<file path="config.mk">
export PLATFORM = ihp-sg13g2
export DESIGN_NAME = aes_host_ctrl
export DESIGN_NICKNAME = d
export VERILOG_FILES = /design/src/rtl/aes_host_ctrl.sv
export SDC_FILE = /design/constraint.sdc
export NUM_CORES = 1
export LEC_CHECK = 0
export BUFFER_PORTS_ARGS = -buffer_cell sg13g2_buf_2
export CORE_UTILIZATION = 55
export DETAILED_ROUTE_END_ITERATION = 7
export PLACE_DENSITY = 0.91
export SYNTH_ARGS = -nofsm -noshare
export SYNTH_HDL_FRONTEND = slang
export SYNTH_SLANG_ARGS = --single-unit
export TNS_END_PERCENT = 30
</file>
<file path="constraint.sdc">
create_clock -name i_Clk -period 1.9 [get_ports i_Clk]
set_clock_uncertainty 0.15 [all_clocks]
set_input_delay 0.095 -clock i_Clk [delete_from_list [all_inputs] [get_ports i_Clk]]
set_output_delay 0.095 -clock i_Clk [all_outputs]
set_load 0.02 [all_outputs]
</file>
<file path="src/rtl/aes_host_ctrl.sv">
// Byte-stream host front end for an AES core. It collects a command, an optional key and
// the text block, launches the core, waits for a result (with a timeout) and streams it back.
module aes_host_ctrl #(
  parameter int TIMEOUT = 1023
) (
  input  logic         i_Clk,
  input  logic         i_Rst,
  input  logic [7:0]   i_Byte,
  input  logic         i_fByteVld,
  output logic         o_fByteRdy,
  output logic [7:0]   o_Byte,
  output logic         o_fOutVld,
  input  logic         i_fOutRdy,
  output logic [127:0] o_Key,
  output logic [127:0] o_Text,
  output logic         o_fEnc,
  output logic         o_fStart,
  input  logic [127:0] i_Data,
  input  logic         i_fDone,
  output logic         o_fBusy,
  output logic         o_fErr
);

  typedef enum logic [2:0] {S_IDLE, S_KEY, S_TEXT, S_START, S_WAIT, S_SEND} state_t;

  // The START cycle counts as the first waited cycle, so the error lands TIMEOUT cycles after o_fStart.
  localparam logic [15:0] WAIT_LAST = 16'(TIMEOUT - 1);

  state_t        state_q;
  logic [127:0]  key_q, text_q, sh_q;
  logic [127:0]  key_d, text_d, sh_d;
  logic [3:0]    bcnt_q;
  logic [15:0]   wcnt_q;
  logic          enc_q, start_q, vld_q, err_q, keyvld_q;
  logic          byte_xfer;

  assign o_fByteRdy = (state_q == S_IDLE) || (state_q == S_KEY) || (state_q == S_TEXT);
  assign o_fBusy    = (state_q != S_IDLE);
  assign byte_xfer  = i_fByteVld && o_fByteRdy;

  assign key_d  = {key_q[119:0], i_Byte};
  assign text_d = {text_q[119:0], i_Byte};
  assign sh_d   = {sh_q[119:0], 8'h00};

  assign o_Key     = key_q;
  assign o_Text    = text_q;
  assign o_Byte    = sh_q[127:120];
  assign o_fOutVld = vld_q;
  assign o_fEnc    = enc_q;
  assign o_fStart  = start_q;
  assign o_fErr    = err_q;

  always_ff @(posedge i_Clk) begin
    if (i_Rst) begin
      state_q  <= S_IDLE;
      key_q    <= '0;
      text_q   <= '0;
      sh_q     <= '0;
      bcnt_q   <= '0;
      wcnt_q   <= '0;
      enc_q    <= 1'b0;
      start_q  <= 1'b0;
      vld_q    <= 1'b0;
      err_q    <= 1'b0;
      keyvld_q <= 1'b0;
    end else begin
      start_q <= 1'b0;
      err_q   <= 1'b0;
      unique case (state_q)
        S_IDLE: begin
          if (byte_xfer) begin
            if (i_Byte[7:2] != 6'd0) begin
              err_q <= 1'b1;
            end else begin
              enc_q   <= i_Byte[0];
              bcnt_q  <= 4'd0;
              state_q <= (i_Byte[1] && keyvld_q) ? S_TEXT : S_KEY;
            end
          end
        end
        S_KEY: begin
          if (byte_xfer) begin
            key_q  <= key_d;
            bcnt_q <= bcnt_q + 4'd1;
            if (bcnt_q == 4'd15) begin
              keyvld_q <= 1'b1;
              state_q  <= S_TEXT;
            end
          end
        end
        S_TEXT: begin
          if (byte_xfer) begin
            text_q <= text_d;
            bcnt_q <= bcnt_q + 4'd1;
            if (bcnt_q == 4'd15) begin
              start_q <= 1'b1;
              state_q <= S_START;
            end
          end
        end
        S_START: begin
          wcnt_q  <= 16'd1;
          state_q <= S_WAIT;
        end
        S_WAIT: begin
          if (i_fDone) begin
            sh_q    <= i_Data;
            vld_q   <= 1'b1;
            bcnt_q  <= 4'd0;
            state_q <= S_SEND;
          end else if (wcnt_q >= WAIT_LAST) begin
            err_q   <= 1'b1;
            state_q <= S_IDLE;
          end else begin
            wcnt_q <= wcnt_q + 16'd1;
          end
        end
        S_SEND: begin
          if (i_fOutRdy) begin
            sh_q   <= sh_d;
            bcnt_q <= bcnt_q + 4'd1;
            if (bcnt_q == 4'd15) begin
              vld_q   <= 1'b0;
              state_q <= S_IDLE;
            end
          end
        end
        default: state_q <= S_IDLE;
      endcase
    end
  end

endmodule

</file>
==> flow_metrics.env <==
export IMPL_crit_slowest_cell="buf_1"
export IMPL_grt_overflow=0
export IMPL_relSlewSlack_pct=84.49
export IMPL_cts_sinks=412
export IMPL_synthMuxAreaShare_pct=6.605
export IMPL_drive_above_1_share_pct=16.88
export IMPL_cts_max_level=3
export IMPL_boundaryPins=411
export IMPL_powerDensity_nw_per_um2=422.7
export IMPL_total_switching_power_mw=3.005
export IMPL_synth_top_area_share_pct=58.78
export IMPL_yosys_area_share_simple_pct=21.76
export IMPL_path_depth=9
export IMPL_reg2reg_depth=9
export IMPL_yosys_area_share_xor_xnor_pct=0
export IMPL_crit_chain="inv_1 -> nand2_1 -> nor3_2 -> buf_8 -> buf_8 -> buf_1 -> buf_1 -> nand2_1 -> a21oi_1"
export IMPL_port_buffers=410
export IMPL_yosysWarnings=1
export IMPL_drv_slew=0
export IMPL_synth_area_leader_cell="dfrbpq_1"
export IMPL_p_comb_share_pct=3.4
export IMPL_ys_ff_latch=412
export IMPL_post_cts_resized=0
export IMPL_cts_tree="built"
export IMPL_cts_root_buf="buf_8"
export IMPL_areaGrowthSynthToFinish_pct=35.54
export IMPL_critPathCaptureType="flip-flop"
export IMPL_synth_compound_area_share_pct=8.141
export IMPL_start_kind="flip-flop"
export IMPL_fill_cells=2289
export IMPL_netlist_top_cells_count="524 x nand2_1, 412 x dfrbpq_1, 279 x a21oi_1, 263 x nor2_1, 127 x nor3_1"
export IMPL_r2r_start="state_q[2]$_SDFFE_PP0P_"
export IMPL_grt_use_total_pct=15.34
export IMPL_max_freq_mhz=565.5
export IMPL_p_seq_share_pct=59.7
export IMPL_cp_required_ns=1.92
export IMPL_start_util_pct=55.99
export IMPL_clkPwrFrac_pct=36.9
export IMPL_gp_congestion=0.6023
export IMPL_p_int_mw=16.67
export IMPL_cts_made_buffers=61
export IMPL_hold_viol_final=0
export IMPL_die_w_um=284.9
export IMPL_fin_crit_sh_pct=93.07
export IMPL_drv_cap=0
export IMPL_worst_pin_slew_ns=0.3890
export IMPL_max_stage_delay_ns=0.23
export IMPL_status="completed"
export IMPL_drt_wirelength_per_cell_um=31.77
export IMPL_final_util_pct=75.90
export IMPL_dp_hpwl_um=63170
export IMPL_drtPass1Iterations=5
export IMPL_cp_startpoint="state_q[2]$_SDFFE_PP0P_"
export IMPL_synth_area_per_cell_um2=17.31
export IMPL_dr_first_iter_drc_count=1817
export IMPL_drt_total_wl_um=98240
export IMPL_synth_ff_type="dfrbpq_1"
export IMPL_swShare_pct=15.27
export IMPL_crit_buf_inv=5
export IMPL_synthTopCellsByArea="dfrbpq_1 59%, nand2_1 11%, a21oi_1 7.4%, mux2_1 6.6%, nor2_1 5.6%"
export IMPL_setup_violations=0
export IMPL_regToRegSetupSlack_ns=0.13
export IMPL_fin_cells=3092
export IMPL_grt_pass1_vias=18368
export IMPL_synth_cell_types=34
export IMPL_ys_seq_area_share_pct=58.78
export IMPL_crit_type="reg -> reg"
export IMPL_cp_top_family="buffers and inverters"
export IMPL_crit_end="o_Text[100]$_SDFFE_PP0P_"
export IMPL_antenna_found_initial=0
export IMPL_antenna_cells=0
export IMPL_grt_max_degree=9
export IMPL_synth_most_common_cell="nand2_1"
export IMPL_core_um2=61330
export IMPL_period_needed_ns=1.768
export IMPL_rsz0062_at_grt="false"
export IMPL_ant_nets=0
export IMPL_synth_area_um2=34340
export IMPL_hold_path_class="reg -> reg"
export IMPL_crit_arrival_ns=1.79
export IMPL_vias=19188
export IMPL_fin_setup_tns_ns=0
export IMPL_crit_path_max_fanout=8
export IMPL_fp_row_count=65
export IMPL_via_per_inst=6.206
export IMPL_synth_comb_area_leader="simple AND/OR/NAND/NOR gates"
export IMPL_reg2reg_to="o_Text[100]$_SDFFE_PP0P_"
export IMPL_cts_buffer_depth=3
export IMPL_syn_inst=1984
export IMPL_irDropWorstVdd_mv=13.19
export IMPL_clk_pin_slew_ns=0.03
export IMPL_drc=0
export IMPL_grt_pass1_wl_um=144600
export IMPL_nWellTaps=0
export IMPL_dpl_cell_count=2885
export IMPL_layout_nets=3230
export IMPL_insertion_delay_ns=0.34
export IMPL_drv_fanout=0
export IMPL_leakage_nw=1307
export IMPL_die_h_um=284.9
export IMPL_fp_dieArea_um2=81150
## how the worst min path moves through the flow
stage                                          to  cells after the start  slack (ns)                     from
after global placement    wcnt_q[14]$_SDFFE_PP0P_                      1        0.11  wcnt_q[14]$_SDFFE_PP0P_
final                     wcnt_q[13]$_SDFFE_PP0P_                      1        0.12  wcnt_q[13]$_SDFFE_PP0P_
after detailed placement  wcnt_q[13]$_SDFFE_PP0P_                      1        0.11  wcnt_q[13]$_SDFFE_PP0P_
after floorplan             o_Key[0]$_SDFFE_PP0P_                      2        0.05                i_Byte[0]
after global routing      wcnt_q[13]$_SDFFE_PP0P_                      1        0.13  wcnt_q[13]$_SDFFE_PP0P_
after CTS                 wcnt_q[13]$_SDFFE_PP0P_                      1        0.12  wcnt_q[13]$_SDFFE_PP0P_
## worst register-to-register path: stages (launching register included)
cell      delay [ns]
dfrbpq_1        0.20
inv_1           0.07
nand2_1         0.13
nor3_2          0.19
buf_8           0.13
buf_8           0.07
buf_1           0.17
buf_1           0.23
nand2_1         0.10
a21oi_1         0.16
## cell usage in the layout (no fill, tap or decap), types with 2 or more instances in the layout
| master | netlist | final |
|---|---|---|
| dlygate4sd3_1 | 0 | 140 |
| buf_8 | 14 | 20 |
| o21ai_1 | 11 | 11 |
| a22oi_1 | 10 | 10 |
| nand4_1 | 2 | 2 |
| dfrbpq_1 | 412 | 412 |
| or3_1 | 3 | 3 |
| nor4_1 | 5 | 5 |
| inv_1 | 9 | 9 |
| and2_1 | 11 | 11 |
| nor2b_1 | 3 | 3 |
| nand2_1 | 524 | 524 |
| a21oi_2 | 2 | 2 |
| nor3_1 | 127 | 127 |
| mux2_1 | 125 | 125 |
| nand3b_1 | 6 | 6 |
| nand3_1 | 9 | 9 |
| buf_4 | 6 | 2 |
| buf_16 | 0 | 56 |
| nor3_2 | 2 | 2 |
| a21oi_1 | 279 | 279 |
| buf_2 | 55 | 434 |
| buf_1 | 89 | 208 |
| or2_1 | 3 | 3 |
| nor2_1 | 263 | 263 |
| tiehi | 1 | 412 |
| and3_1 | 4 | 4 |
## per-layer routing
metal	global-route usage, %	up-vias	routed length [µm]
Metal5	0.06381	-	233
Metal1	-	8705	-
Metal2	41.44	9079	50790
Metal4	3.205	21	11600
Metal3	19.31	1383	35610
## layout make-up
| class | instances | area (µm²) | area share [%] |
|---|---|---|---|
| Timing Repair Buffer | 795 | 8021 | 17.23 |
| Clock buffer | 65 | 2752 | 5.914 |
| Tie cell | 412 | 2990 | 6.424 |
| Multi-Input combinational cell | 1398 | 12540 | 26.94 |
| Clock inverter | 1 | 10.89 | 0.02339 |
| Sequential cell | 412 | 20180 | 43.36 |
| Inverter | 9 | 48.99 | 0.1053 |
## flip-flops by register name, summed over array words and instances, names as in the netlist
signal,count
o_fEnc,1
o_Key,128
o_fErr,1
state_q,3
wcnt_q,16
bcnt_q,4
sh_q,128
o_fOutVld,1
keyvld_q,1
o_fStart,1
o_Text,128
## cell families after synthesis
| group | Yosys count |
|---|---|
| compound gates | 304 |
| simple gates | 969 |
| mux | 125 |
| buf+inv | 173 |
| other cells | 1 |
| flops | 412 |
## power groups by stage
| stage | clock, mW | combinational (mW) | sequential [mW] |
|---|---|---|---|
| 2_1_floorplan | 0 | 0.242 | 11.9 |
| 3_3_place_gp | 0 | 0.409 | 11.9 |
| 3_5_place_dp | 0 | 0.418 | 11.9 |
| 4_1_cts | 7.16 | 0.602 | 11.7 |
| 5_1_grt | 7.58 | 0.713 | 11.7 |
| 6_report | 7.26 | 0.669 | 11.7 |
## stage by stage
| step | total power, mW | area (µm²) | setup slack (ns) | hold WS, ns |
|---|---|---|---|---|
| 6_report | 19.68 | 46540 | 0.1317 | 0.1183 |
| 5_1_grt | 20.03 | 46540 | 0.09142 | 0.1311 |
| 4_1_cts | 19.51 | 46540 | 0.007456 | 0.1218 |
| 3_5_place_dp | 12.27 | 41490 | 0.04297 | 0.1142 |
| 3_3_place_gp | 12.26 | 41470 | 0.4101 | 0.1111 |
| 2_1_floorplan | 12.10 | 37320 | 0.5972 | 0.05076 |
## what timing repair did
action,CTS,global route
hold endpoints to repair,152,0
endpoints found under the setup margin,0,9
setup buffers,0,1
hold buffers,140,0
Power figures use the tool's default switching activity.
